$ cat config.mk
export PLATFORM = asap7
export DESIGN_NAME = rvc_asap_5pl_dmem_arb
export DESIGN_NICKNAME = d
export VERILOG_FILES = /design/src/rtl/rvc_asap_pkg.sv /design/src/rtl/rvc_asap_5pl_dmem_arb.sv
export SDC_FILE = /design/constraint.sdc
export NUM_CORES = 1
export LEC_CHECK = 0
export BUFFER_PORTS_ARGS = -buffer_cell BUFx2_ASAP7_75t_R
export CAP_MARGIN = 20
export CORE_AREA = 0.8 0.8 10 10.2
export CORNER = BC
export DETAILED_ROUTE_END_ITERATION = 7
export DIE_AREA = 0 0 10.8 11
export PLACE_DENSITY = 0.89
export SKIP_LAST_GASP = 1
export SLEW_MARGIN = 15
export SYNTH_ARGS = -nofsm -noshare
export SYNTH_HDL_FRONTEND = slang
export SYNTH_SLANG_ARGS = --single-unit
$ cat constraint.sdc
# times in ps, capacitances in fF
create_clock -name Clock -period 360 [get_ports Clock]
set_input_delay 54 -clock Clock [delete_from_list [all_inputs] [get_ports Clock]]
set_output_delay 54 -clock Clock [all_outputs]
set_load 2 [all_outputs]
$ cat src/rtl/rvc_asap_pkg.sv
// -----------------------------------------------------------------------------
// rvc_asap_pkg
// Shared definitions for the rvc_asap 5-stage core memory subsystem.
//   t_dmem_owner        : which master owns the read response in flight
//   DMEM_ARB_STARVE_MAX : default bound on consecutive core grants while the
//                         external master is waiting
// -----------------------------------------------------------------------------
package rvc_asap_pkg;

    typedef enum logic [1:0] {
        OWN_NONE = 2'd0,
        OWN_CORE = 2'd1,
        OWN_EXT  = 2'd2
    } t_dmem_owner;

    localparam int DMEM_ARB_STARVE_MAX = 8;

endpackage

$ cat src/rtl/rvc_asap_5pl_dmem_arb.sv
// -----------------------------------------------------------------------------
// rvc_asap_5pl_dmem_arb
// Two-master arbiter in front of the single sync-read data memory.
// The core (Q103H memory stage) has fixed priority; a starvation counter
// hands the port to the external master (loader / debug / DMA) after
// STARVE_MAX consecutive core grants while it waits.
//
// Ports
//   Clock, Rst            : clock, asynchronous active-low reset
//   Core*                 : core request (Q103H), CoreStall back-pressure,
//                           CoreRdDataQ104H read data one cycle later
//   Ext*                  : external request, ExtGnt accept strobe,
//                           ExtRspValid/ExtRdData read response
//   Mem*                  : muxed memory request, MemRdData sync-read q
// -----------------------------------------------------------------------------
module rvc_asap_5pl_dmem_arb
    import rvc_asap_pkg::*;
#(
    parameter int ADDR_W     = 32,
    parameter int DATA_W     = 32,
    // Legal range 1..255.
    parameter int STARVE_MAX = DMEM_ARB_STARVE_MAX
) (
    input  logic                  Clock,
    input  logic                  Rst,
    input  logic                  CoreReq,
    input  logic                  CoreWrEn,
    input  logic [ADDR_W-1:0]     CoreAddr,
    input  logic [DATA_W-1:0]     CoreWrData,
    input  logic [DATA_W/8-1:0]   CoreByteEn,
    output logic                  CoreStall,
    output logic [DATA_W-1:0]     CoreRdDataQ104H,
    input  logic                  ExtReq,
    input  logic                  ExtWrEn,
    input  logic [ADDR_W-1:0]     ExtAddr,
    input  logic [DATA_W-1:0]     ExtWrData,
    input  logic [DATA_W/8-1:0]   ExtByteEn,
    output logic                  ExtGnt,
    output logic                  ExtRspValid,
    output logic [DATA_W-1:0]     ExtRdData,
    output logic [ADDR_W-1:0]     MemAddr,
    output logic [DATA_W-1:0]     MemWrData,
    output logic [DATA_W/8-1:0]   MemByteEn,
    output logic                  MemWrEn,
    output logic                  MemRdEn,
    input  logic [DATA_W-1:0]     MemRdData
);

    localparam int                CNT_W        = $clog2(STARVE_MAX + 1);
    localparam logic [CNT_W-1:0]  STARVE_MAX_C = CNT_W'(STARVE_MAX);

    logic [CNT_W-1:0] starve_cnt_q;
    logic [CNT_W-1:0] starve_cnt_d;
    t_dmem_owner      rsp_owner_q;
    t_dmem_owner      rsp_owner_d;
    logic             ext_win_s;
    logic             core_gnt_s;

    // Grant decision; everything is held off while reset is asserted.
    always_comb begin
        ext_win_s  = 1'b0;
        core_gnt_s = 1'b0;
        if (Rst) begin
            ext_win_s  = ExtReq && (!CoreReq || (starve_cnt_q == STARVE_MAX_C));
            core_gnt_s = CoreReq && !ext_win_s;
        end else begin
            ext_win_s  = 1'b0;
            core_gnt_s = 1'b0;
        end
    end

    // Memory request mux; address/data follow the core when idle (don't-care).
    always_comb begin
        MemAddr   = CoreAddr;
        MemWrData = CoreWrData;
        MemByteEn = CoreByteEn;
        MemWrEn   = 1'b0;
        MemRdEn   = 1'b0;
        if (ext_win_s) begin
            MemAddr   = ExtAddr;
            MemWrData = ExtWrData;
            MemByteEn = ExtByteEn;
            MemWrEn   = ExtWrEn;
            MemRdEn   = !ExtWrEn;
        end else if (core_gnt_s) begin
            MemWrEn   = CoreWrEn;
            MemRdEn   = !CoreWrEn;
        end else begin
            MemWrEn   = 1'b0;
            MemRdEn   = 1'b0;
        end
    end

    // Starvation counter and response owner next-state.
    always_comb begin
        starve_cnt_d = starve_cnt_q;
        rsp_owner_d  = OWN_NONE;
        // Counter only runs while the external master is actually waiting.
        if (!ExtReq || ext_win_s) begin
            starve_cnt_d = '0;
        end else if (core_gnt_s && (starve_cnt_q != STARVE_MAX_C)) begin
            starve_cnt_d = starve_cnt_q + CNT_W'(1);
        end else begin
            starve_cnt_d = starve_cnt_q;
        end
        // Only reads produce a response the cycle after grant.
        if (ext_win_s && !ExtWrEn) begin
            rsp_owner_d = OWN_EXT;
        end else if (core_gnt_s && !CoreWrEn) begin
            rsp_owner_d = OWN_CORE;
        end else begin
            rsp_owner_d = OWN_NONE;
        end
    end

    // State registers; reset drops any in-flight response.
    always_ff @(posedge Clock or negedge Rst) begin
        if (!Rst) begin
            starve_cnt_q <= '0;
            rsp_owner_q  <= OWN_NONE;
        end else begin
            starve_cnt_q <= starve_cnt_d;
            rsp_owner_q  <= rsp_owner_d;
        end
    end

    // Handshake and response steering.
    always_comb begin
        ExtGnt          = ext_win_s;
        CoreStall       = CoreReq && ext_win_s;
        ExtRspValid     = (rsp_owner_q == OWN_EXT);
        ExtRdData       = MemRdData;
        CoreRdDataQ104H = '0;
        if (rsp_owner_q == OWN_CORE) begin
            CoreRdDataQ104H = MemRdData;
        end else begin
            CoreRdDataQ104H = '0;
        end
    end

endmodule

# Word-level counts from Yosys, hierarchy flattened

Cells that the tools add are included.

Multiplexer cells: 14
Equal/unequal tests: 4
$add $sub $neg: 1
Reductions and logical operators: 14

Operators with widths:

| operator              | number |
|---|---|
| $mux W32              | 3 |
| $mux W4               | 3 |
| $mux W1               | 7 |
| $logic_and A1 B1 Y1   | 6 |
| $logic_not A1 Y1      | 5 |
| $add A4 B1 Y4 const B | 1 |
| $eq A4 B4 Y1 const B  | 1 |
| $ne A4 B4 Y1 const B  | 1 |
| $eq A2 B1 Y1 const B  | 1 |
| $eq A2 B2 Y1 const B  | 1 |
| $logic_or A1 B1 Y1    | 2 |
| $mux W2               | 1 |
| $reduce_bool A2 Y1    | 1 |

Bits in registers: 6
Logic and storage cells: 35
Output and inout port bits: 137
Bits of input ports: 174

# Logic depth before layout (Yosys ltp)

Gate-level depths: netlist of the first run.

Depth in word-level cells: 9
Gate-level depth with buffers: 5
Mapped depth without buffers: 4

# Worst setup path before layout of the first run

No wires, ideal clock.

Kind: reg2out
From: register starve_cnt_q[1]
To: output MemAddr[22]
Stages on the path, launching flop included: 6
Data required time: 306.0 ps
Buffers on the path: 1
Arrival time: 152.7 ps
Path slack: 153.3 ps
Cells stage by stage: DFFASRHQNx1 AND2x2 AO31x2 NAND2x2 BUFx2 AO21x1

Word-level cells in the longest chain between the ends: 5

RTL lines:

| item                     | line                         | RTL |
|---|---|---|
| start: declaration       | rvc_asap_5pl_dmem_arb.sv:52  | `logic [CNT_W-1:0] starve_cnt_q;` |
| start signal: assignment | rvc_asap_5pl_dmem_arb.sv:122 | `starve_cnt_q <= starve_cnt_d;` |
| $eq A4 B4 Y1             | rvc_asap_5pl_dmem_arb.sv:64  | `ext_win_s = ExtReq && (!CoreReq \|\| (starve_cnt_q == STARVE_MAX_C));` |
| $logic_or A1 B1 Y1       | rvc_asap_5pl_dmem_arb.sv:64  |  |
| $logic_and A1 B1 Y1      | rvc_asap_5pl_dmem_arb.sv:64  |  |
| $mux W1                  | rvc_asap_5pl_dmem_arb.sv:63  | `if (Rst) begin` |
| $mux W32                 | rvc_asap_5pl_dmem_arb.sv:79  | `if (ext_win_s) begin` |
| end: declaration         | rvc_asap_5pl_dmem_arb.sv:41  | `output logic [ADDR_W-1:0] MemAddr,` |

Every way passes these cells.

# Worst setup path after layout of the first run

From: register starve_cnt_q[1]
To: output MemAddr[24]

The elaborated chain is that of the path after synthesis.

==> results.ini, run 1 <==
[run_status]
status = complete, no violations

[grt]
first_global_vias = 3558
grt.overflow.total = 0
track_usage_pct = 10.47
grt_pass1_wl_um = 1646
grt_max_degree = 72

[logic_synthesis]
synth_comb_area_leader = simple AND/OR/NAND/NOR gates
synth.avg_cell_area_um2 = 0.09077
synth_fa_ha_area_share_pct = 0
yosysUniqueCellTypes = 18
synth_top_area_share_pct = 38.20
netlist_area_um2 = 24.96
yosys-top-cells-area = AND3x1 38%, AO21x1 25%, BUFx2 16%
synth_top_cell_by_area = AND3x1
yosys.area_share.simple_pct = 41.88
ys_ff_latch = 6
synth_xor_area_share_pct = 1.285
yosysSeqAreaShare_pct = 9.112
synth_compound_area_share_pct = 27.51
yosysWarnings = 1
syn-instance-count = 275

[critical_path]
crit_fanout = 71
criticalPathCategory = register to primary output
cp-start-kind = register
cpMaxStageDelayCell = DFFASRHQNx1
endpoint_kind = primary output
path_delay_family = compound AO/OA/AOI/OAI gates
arrival_ps = 252
crit_path_cell_trace = AND2x2, AO31x2, NAND2x2, BUFx6f, AO21x1, BUFx2
required_ps = 306
critical_path.max_stage_delay_ps = 50
crit_buf_inv = 2

[final_layout]
instances_no_fill = 603
area_growth_syn_to_layout_pct = 83.64
multi_input_area_um2 = 17.64
n_fill_cell = 491
n_antenna_cell = 0
drive_above_1_share_pct = 60.93
final_nets = 711
seq_area_um2 = 2.274

[routing]
postRouteWirelength_um = 1143
via_per_inst = 6.362
dr.pass1.iters = 4
routedWlPerCell_um = 1.896
initialDrtViolationCount = 155
drcViolationCount = 0
ant_nets = 0
vias = 3836

[die]
dieWidth_um = 10.80
initial_core_util_pct = 29.62
die_height_um = 11
core_um2 = 84.27
num_rows = 34
dieArea_um2 = 118.8
io_pins = 311

[timing]
timing.hold.ws_ps = 29.10
final.setup_skew_ps = 1.114
max_freq_mhz = 3272
tightest_slew_ps = 165.8
fin_tns_setup_ps = 0
fin_crit_ps = 305.6
slew_headroom_pct = 48.18
grt_setup_unrepaired = no
setup_viol = 0
finalHoldViolCount = 0
min_period_over_period_pct = 84.89
slew_violations = 0

[clock_tree]
clkSinkCount = 6
htreeDepth = 1
cts_tree = built
cts-root-buf = BUFx2
clock_latency_ps = 27
clk_pin_slew_ps = 10
cts_resized = 0
ctsHoldBuffers = 0
cts_buffers = 3
postCtsSetupBuffers = 0
clock_path_buffers = 2

[power]
p_leak_nw = 27.22
ir_drop_mv = 0.9917
power_w = 0.0001941
pwr_density_cell_nw_per_um2 = 4235

[place]
dpl.hpwl_um = 972.2
port_buffers = 310
finalWeightedCongestion = 0.6595
dp_cells = 600

[job]
max_cap_viol_count = 0

[worst_hold_path]
hold_path.class = input pin to asynchronous set/reset pin

## through the flow
step	util [%]	setup WS, ps	instance area, um2
global placement	54.13	87.28	45.62
CTS	54.39	71.29	45.84
global route	54.39	49.56	45.84
floorplan	-	153.3	25.18
detailed placement	54.13	84.42	45.62
finish	54.39	54.39	45.84
## power by group
part	leakage [nW]	switching, W	internal (W)
clock	0.130	0.00000920	0.0000111
combinational	26.5	0.0000691	0.0000864
sequential	0.615	0.00000206	0.0000162
total	27.2	0.0000804	0.000114
## final cells by class
class                      count  share of cell area (%)
multi-input combinational    196                   38.49
tie                            6                  0.5725
clock buffer                   3                  0.4771
inverter                      11                   1.050
sequential                     6                   4.962
timing repair buffer         313                   50.13
tap                           68                   4.326
## metal layers
metal  vias up  GRT usage (%)  wire length (um)
M6           0              0                 0
M3         447          19.78               461
M5           0          5.399               111
M7           -              0                 0
M2        1777          19.01               329
M1        1457              -                 -
M4         155          7.533               240
## worst reg2reg max path, delay by kind of cell (launching register included)
| family | cells | stage delay, ps |
|---|---|---|
| compound gates | 1 | 34 |
| buf+inv | 1 | 27 |
| flops | 1 | 50 |
| simple gates | 3 | 69 |
## kinds of logic (layout without fill, tap and decap cells)
| logic type | Yosys count | in the layout |
|---|---|---|
| AO/OA/AOI/OAI | 76 | 76 |
| XOR/XNOR | 2 | 2 |
| buffers and inverters | 72 | 327 |
| flip-flops | 6 | 6 |
| other | 1 | 6 |
| AND/OR/NAND/NOR | 118 | 118 |
## layout by cell type, fill, tap and decap left out, drive strengths merged
cell / instances
AND2: 4
AND3: 109
AND4: 1
AO21: 72
AO31: 1
AO32: 1
BUF: 316
DFFASRHQN: 6
INV: 11
NAND2: 2
NOR2: 2
OA21: 1
OA211: 1
TIEHI: 6
XNOR2: 2
## path summary, 6_finish.rpt
| path | startpoint | endpoint | slack [ps] | depth (start not counted) |
|---|---|---|---|---|
| hold reg to reg | starve_cnt_q[1]$_DFFE_PN0P_ | starve_cnt_q[1]$_DFFE_PN0P_ | 57 | 2 |
| hold / removal | Rst | rsp_owner_q[0]$_DFF_PN0_ | 29 | 1 |
| setup reg to reg | starve_cnt_q[1]$_DFFE_PN0P_ | starve_cnt_q[2]$_DFFE_PN0P_ | 166 | 5 |
| max in group asynchronous | Rst | starve_cnt_q[3]$_DFFE_PN0P_ | 319 | 1 |
| setup / recovery | starve_cnt_q[1]$_DFFE_PN0P_ | MemAddr[24] | 54 | 6 |
| min in group Clock | ExtWrEn | rsp_owner_q[1]$_DFF_PN0_ | 45 | 3 |
## state kept, by name, indices dropped and copies added (netlist names)
name / count
starve_cnt_q: 4
rsp_owner_q: 2
## synth_stat cells
cell and instances:
BUFx3 5, INVx1 11, NOR2x1 2, AND4x1 1
NAND2x1 1, AO21x1 72, BUFx2 56, AND2x2 3
AND2x4 1, NAND2x2 1, AND3x1 109, AO31x2 1
TIEHIx1 1, AO32x1 1, XNOR2x2 2, DFFASRHQNx1 6
OA211x2 1, OA21x2 1
Power figures use the tool's default switching activity.
==> run 2: changes to the inputs <==
Settings changed: CORE_AREA 0.8 0.8 10 10.2 to not set, CORE_ASPECT_RATIO set to 0.6, CORE_MARGIN set to 0.75, CORE_UTILIZATION set to 32, DIE_AREA 0 0 10.8 11 to not set, PLACE_DENSITY 0.89 to 0.94.
Clock period 360 ps to 290 ps, I/O delays scaled along.
==> results.ini, run 2 (same netlist as run 1, synthesis figures left out) <==
[timing]
slew_headroom_pct = 72.21  ; was 48.18%
setup_viol = 0  ; unchanged
slew_violations = 0  ; unchanged
min_period_over_period_pct = 93.96
final.setup_skew_ps = 0.8161  ; was 1.114 ps
setup_ws_ps = 17.51  ; was 54.39 ps
fin_crit_ps = 272.5
tightest_slew_ps = 88.93  ; was 165.8 ps
max_freq_mhz = 3670
grt_setup_unrepaired = no  ; unchanged
fin_tns_setup_ps = 0  ; unchanged
finalHoldViolCount = 0  ; unchanged

[routing]
postRouteWirelength_um = 1083  ; was 1143 um
dr.pass1.iters = 4  ; unchanged
vias = 3767  ; was 3836
routedWlPerCell_um = 1.832  ; was 1.896 um
drcViolationCount = 0  ; unchanged
initialDrtViolationCount = 50  ; was 155
ant_nets = 0  ; unchanged
via_per_inst = 6.374  ; was 6.362

[run_status]
status = complete, no violations  ; unchanged

[clock_tree]
cts_tree = built  ; unchanged
clock_latency_ps = 33  ; was 27 ps
clk_pin_slew_ps = 8  ; was 10 ps
clock_path_buffers = 2  ; unchanged
clkSinkCount = 6  ; unchanged
cts_buffers = 3  ; unchanged
htreeDepth = 1  ; unchanged
ctsHoldBuffers = 0  ; unchanged
cts_resized = 0  ; unchanged
cts-root-buf = BUFx4  ; was BUFx2
postCtsSetupBuffers = 0  ; unchanged

[critical_path]
criticalPathCategory = register to primary output  ; unchanged
arrival_ps = 229  ; was 252 ps
required_ps = 247  ; was 306 ps
cp-start-kind = register  ; unchanged
critPathLaunch = starve_cnt_q[1]$_DFFE_PN0P_  ; unchanged
r2r_start = starve_cnt_q[1]$_DFFE_PN0P_  ; unchanged
endpoint_kind = primary output  ; unchanged
endpoint = MemAddr[18]  ; was MemAddr[24]
reg2reg_depth = 5  ; unchanged
rrSetupSlack_ps = 111  ; was 166 ps
crit_fanout = 45  ; was 71
timing.rr.end = starve_cnt_q[1]$_DFFE_PN0P_  ; was starve_cnt_q[2]$_DFFE_PN0P_

[grt]
grt_max_degree = 47  ; was 72
grt.overflow.total = 0  ; unchanged
grt_pass1_wl_um = 1621  ; was 1646 um
first_global_vias = 3834  ; was 3558
track_usage_pct = 11.42  ; was 10.47%

[worst_hold_path]
hold_path.class = input pin to asynchronous set/reset pin  ; unchanged

[place]
port_buffers = 310  ; unchanged
dpl_worst_slack_ps = 47.62  ; was 84.42 ps
finalWeightedCongestion = 0.6841  ; was 0.6595
dpl.hpwl_um = 953.9  ; was 972.2 um
place_area_um2 = 45.62  ; unchanged
dp_cells = 588  ; was 600

[power]
ir_drop_mv = 1.608  ; was 0.9917 mV
p_leak_nw = 27.97  ; was 27.22 nW
pwr_density_cell_nw_per_um2 = 5470  ; was 4235 nW/um2

[die]
core_um2 = 76.91  ; was 84.27 um2
dieWidth_um = 12.90  ; was 10.80 um
initial_core_util_pct = 32.46  ; was 29.62%
num_rows = 25  ; was 34
io_pins = 311  ; unchanged
die_height_um = 8.341  ; was 11 um
dieArea_um2 = 107.6  ; was 118.8 um2

[job]
max_cap_viol_count = 0  ; unchanged

[final_layout]
n_antenna_cell = 0  ; unchanged
drive_above_1_share_pct = 61.37  ; was 60.93%
regMostFlops = starve_cnt_q  ; unchanged
largest_reg_flops = 4  ; unchanged
area_growth_syn_to_layout_pct = 84.00  ; was 83.64%
final_nets = 717  ; was 711
final_util_pct = 59.72  ; was 54.39%
fin_area_um2 = 45.93  ; was 45.84 um2
instances_no_fill = 591  ; was 603
top_regs = starve_cnt_q (4), rsp_owner_q (2)  ; unchanged
final_common_cell = BUFx2  ; unchanged
layout_common_cells = 310 x BUFx2, 109 x AND3x1, 72 x AO21x1  ; was 313 x BUFx2, 109 x AND3x1, 72 x AO21x1

## run 2: where the power goes
| part | internal [W] | switching (W) | leakage [nW] |
|---|---|---|---|
| combinational | 0.000108 | 0.0000868 | 27.1 |
| clock | 0.0000245 | 0.0000103 | 0.228 |
| sequential | 0.0000202 | 0.00000137 | 0.615 |
## run 2: layout make-up
class	count	area, um2
Tie cell	6	0.2624
Inverter	11	0.4811
Clock buffer	3	0.3062
Timing Repair Buffer	319	23.50
Sequential cell	6	2.274
Fill cell	422	30.98
Multi-Input combinational cell	196	17.64
Tap cell	50	1.458
## run 2: worst min-delay path by stage
stage	to	startpoint	slack (ps)
2_1_floorplan	rsp_owner_q[0]$_DFF_PN0_	Rst	27
3_3_place_gp	rsp_owner_q[1]$_DFF_PN0_	Rst	48
3_5_place_dp	rsp_owner_q[0]$_DFF_PN0_	Rst	48
4_1_cts	rsp_owner_q[0]$_DFF_PN0_	Rst	13
5_1_grt	rsp_owner_q[0]$_DFF_PN0_	Rst	13
6_report	rsp_owner_q[0]$_DFF_PN0_	Rst	12
## run 2: per-stage QoR
step / total power (W) / hold slack [ps]
floorplan: 0.0001215 / 26.60
global placement: 0.0002147 / 48.31
detailed placement: 0.0002167 / 48.13
CTS: 0.0002518 / 13.01
global route: 0.0002612 / 12.87
finish: 0.0002512 / 11.76
## run 2: routing by layer
layer / wire [um] / part of all wire [%] / GRT usage (%)
M7: 0 / 0 / 0
M6: 0 / 0 / 0
M5: 131 / 12 / 6.987
M4: 191 / 18 / 7.580
M3: 457 / 42 / 21.79
M2: 303 / 28 / 20.01
## run 2: critical path: stages (launching register included)
cell and delay [ps]:
DFFASRHQNx1 49, AND2x2 20, AO31x2 20, BUFx3 35, AND3x1 28, AO21x1 12, BUFx2 15
==> run 3: changes to the inputs <==
Settings changed: REMOVE_ABC_BUFFERS set to 1.
==> results.ini, run 3 (same netlist as run 1, synthesis figures left out) <==
[run_status]
status = complete, no violations  ; unchanged

[critical_path]
reg2reg_depth = 5  ; unchanged
rrSetupSlack_ps = 116  ; was 111 ps
required_ps = 247  ; about the same
criticalPathCategory = register to primary output  ; unchanged
crit_fanout = 59  ; was 45
endpoint_kind = primary output  ; unchanged
timing.rr.end = starve_cnt_q[3]$_DFFE_PN0P_  ; was starve_cnt_q[1]$_DFFE_PN0P_
r2r_start = starve_cnt_q[1]$_DFFE_PN0P_  ; unchanged
cp-start-kind = register  ; unchanged
arrival_ps = 229  ; about the same

[place]
dpl_worst_slack_ps = 42.28  ; was 47.62 ps
finalWeightedCongestion = 0.6527  ; was 0.6841
port_buffers = 310  ; unchanged
dpl.hpwl_um = 1055  ; was 953.9 um

[routing]
vias = 3960  ; was 3767
via_per_inst = 6.689  ; was 6.374
dr.pass1.iters = 4  ; unchanged
postRouteWirelength_um = 1238  ; was 1083 um
routedWlPerCell_um = 2.091  ; was 1.832 um
drcViolationCount = 0  ; unchanged
ant_nets = 0  ; unchanged
wl_m4_um = 216  ; was 191 um
wl_m2_um = 363  ; was 303 um
initialDrtViolationCount = 82  ; was 50
wl_m3_um = 478  ; was 457 um

[die]
core_um2 = 76.91  ; unchanged
dieArea_um2 = 107.6  ; unchanged
io_pins = 311  ; unchanged
dieWidth_um = 12.90  ; unchanged
initial_core_util_pct = 32.46  ; unchanged
num_rows = 25  ; unchanged
die_height_um = 8.341  ; unchanged

[power]
pwr_density_cell_nw_per_um2 = 5519  ; was 5470 nW/um2
power_w = 0.0002546  ; was 0.0002512 W
p_leak_nw = 28.12  ; was 27.97 nW
ir_drop_mv = 1.509  ; was 1.608 mV

[timing]
grt_setup_unrepaired = no  ; unchanged
setup_viol = 0  ; unchanged
setup_ws_ps = 17.71  ; was 17.51 ps
max_freq_mhz = 3673  ; was 3670 MHz
final.setup_skew_ps = 0.6370  ; was 0.8161 ps
tightest_slew_ps = 111.6  ; was 88.93 ps
timing.hold.ws_ps = 12.37  ; was 11.76 ps
finalHoldViolCount = 0  ; unchanged
slew_violations = 0  ; unchanged
min_period_over_period_pct = 93.89  ; was 93.96%
slew_headroom_pct = 65.13  ; was 72.21%
fin_crit_ps = 272.3  ; was 272.5 ps

[final_layout]
layout_common_cells = 310 x BUFx2, 109 x AND3x1, 72 x AO21x1  ; unchanged
final_common_cell = BUFx2  ; unchanged
drive_above_1_share_pct = 61.25  ; was 61.37%
final_nets = 718  ; was 717
largest_reg_flops = 4  ; unchanged
n_fill_cell = 434  ; was 422
regMostFlops = starve_cnt_q  ; unchanged
area_growth_syn_to_layout_pct = 84.81  ; was 84.00%
multi_input_area_um2 = 17.73  ; was 17.64 um2
final_util_pct = 59.98  ; was 59.72%
top_regs = starve_cnt_q (4), rsp_owner_q (2)  ; unchanged
seq_area_um2 = 2.274  ; unchanged
n_antenna_cell = 0  ; unchanged

[clock_tree]
clock_path_buffers = 2  ; unchanged
clk_pin_slew_ps = 8  ; about the same
htreeDepth = 1  ; unchanged
cts_tree = built  ; unchanged
cts-root-buf = BUFx4  ; unchanged
ctsHoldBuffers = 0  ; unchanged
cts_buffers = 3  ; unchanged
clkSinkCount = 6  ; unchanged
clock_latency_ps = 33  ; about the same

[job]
max_cap_viol_count = 0  ; unchanged

[grt]
grt_pass1_wl_um = 1769  ; was 1621 um
first_global_vias = 3763  ; was 3834
grt.overflow.total = 0  ; unchanged
grt_max_degree = 71  ; was 47
track_usage_pct = 13.00  ; was 11.42%

[worst_hold_path]
hold_path.class = input pin to asynchronous set/reset pin  ; unchanged

run 3: cell types whose count changed in the layout (fill, tap and decap cells not counted), sizes merged:
cell | before | now
NAND2 | 2 | 3
run 3: per-stage QoR:
step	cells	cell area, um2	setup TNS [ps]
after floorplan	219	20.66	-1558
after global placement	585	45.48	0
after detailed placement	585	45.48	0
after CTS	588	45.78	0
after global routing	592	46.13	0
final	592	46.13	0
run 3: timing repair:
item	CTS	global route
hold endpoints to repair	0	0
endpoints found under the setup margin	0	55
gates resized for setup	0	0
setup buffers	0	3
run 3: how the worst max path moves through the flow:
| stage | startpoint | to | slack [ps] | cells after the start |
|---|---|---|---|---|
| finish | starve_cnt_q[1]$_DFFE_PN0P_ | MemAddr[2] | 18 | 6 |
| global route | starve_cnt_q[1]$_DFFE_PN0P_ | MemAddr[1] | 11 | 6 |
| CTS | starve_cnt_q[1]$_DFFE_PN0P_ | MemAddr[20] | 6 | 6 |
| detailed placement | starve_cnt_q[1]$_DFFE_PN0P_ | MemAddr[17] | 42 | 6 |
| global placement | starve_cnt_q[1]$_DFFE_PN0P_ | MemAddr[20] | 45 | 6 |
| floorplan | starve_cnt_q[1]$_DFFE_PN0P_ | MemAddr[0] | -23 | 4 |
run 3: cell type report:
cell class	instances	area share, %
Clock buffer	3	0.6637
Inverter	11	1.043
Multi-Input combinational cell	197	38.43
Sequential cell	6	4.930
Tap cell	50	3.161
Tie cell	6	0.5689
Timing Repair Buffer	319	51.20
run 3: critical path: stages, from the launching register on:
cell	delay, ps
DFFASRHQNx1	49
AND2x2	21
AO31x2	24
BUFx6f	24
AND3x1	27
AO21x1	12
BUFx2	16
run 3: per-layer routing:
metal  vias to the layer above  part of all wire (%)  GRT usage (%)
M7                           -                     0              0
M1                        1472                     -              -
M2                        1810                    29          24.95
M3                         493                    39          21.70
M4                         185                    17          7.618
M6                           0                     0              0
M5                           0                    15          10.65
run 3: power by group:
| part | switching [W] | internal [W] | leakage, nW |
|---|---|---|---|
| Clock | 0.0000104 | 0.0000245 | 0.228 |
| Combinational | 0.0000889 | 0.000109 | 27.3 |
| Sequential | 0.00000138 | 0.0000202 | 0.615 |
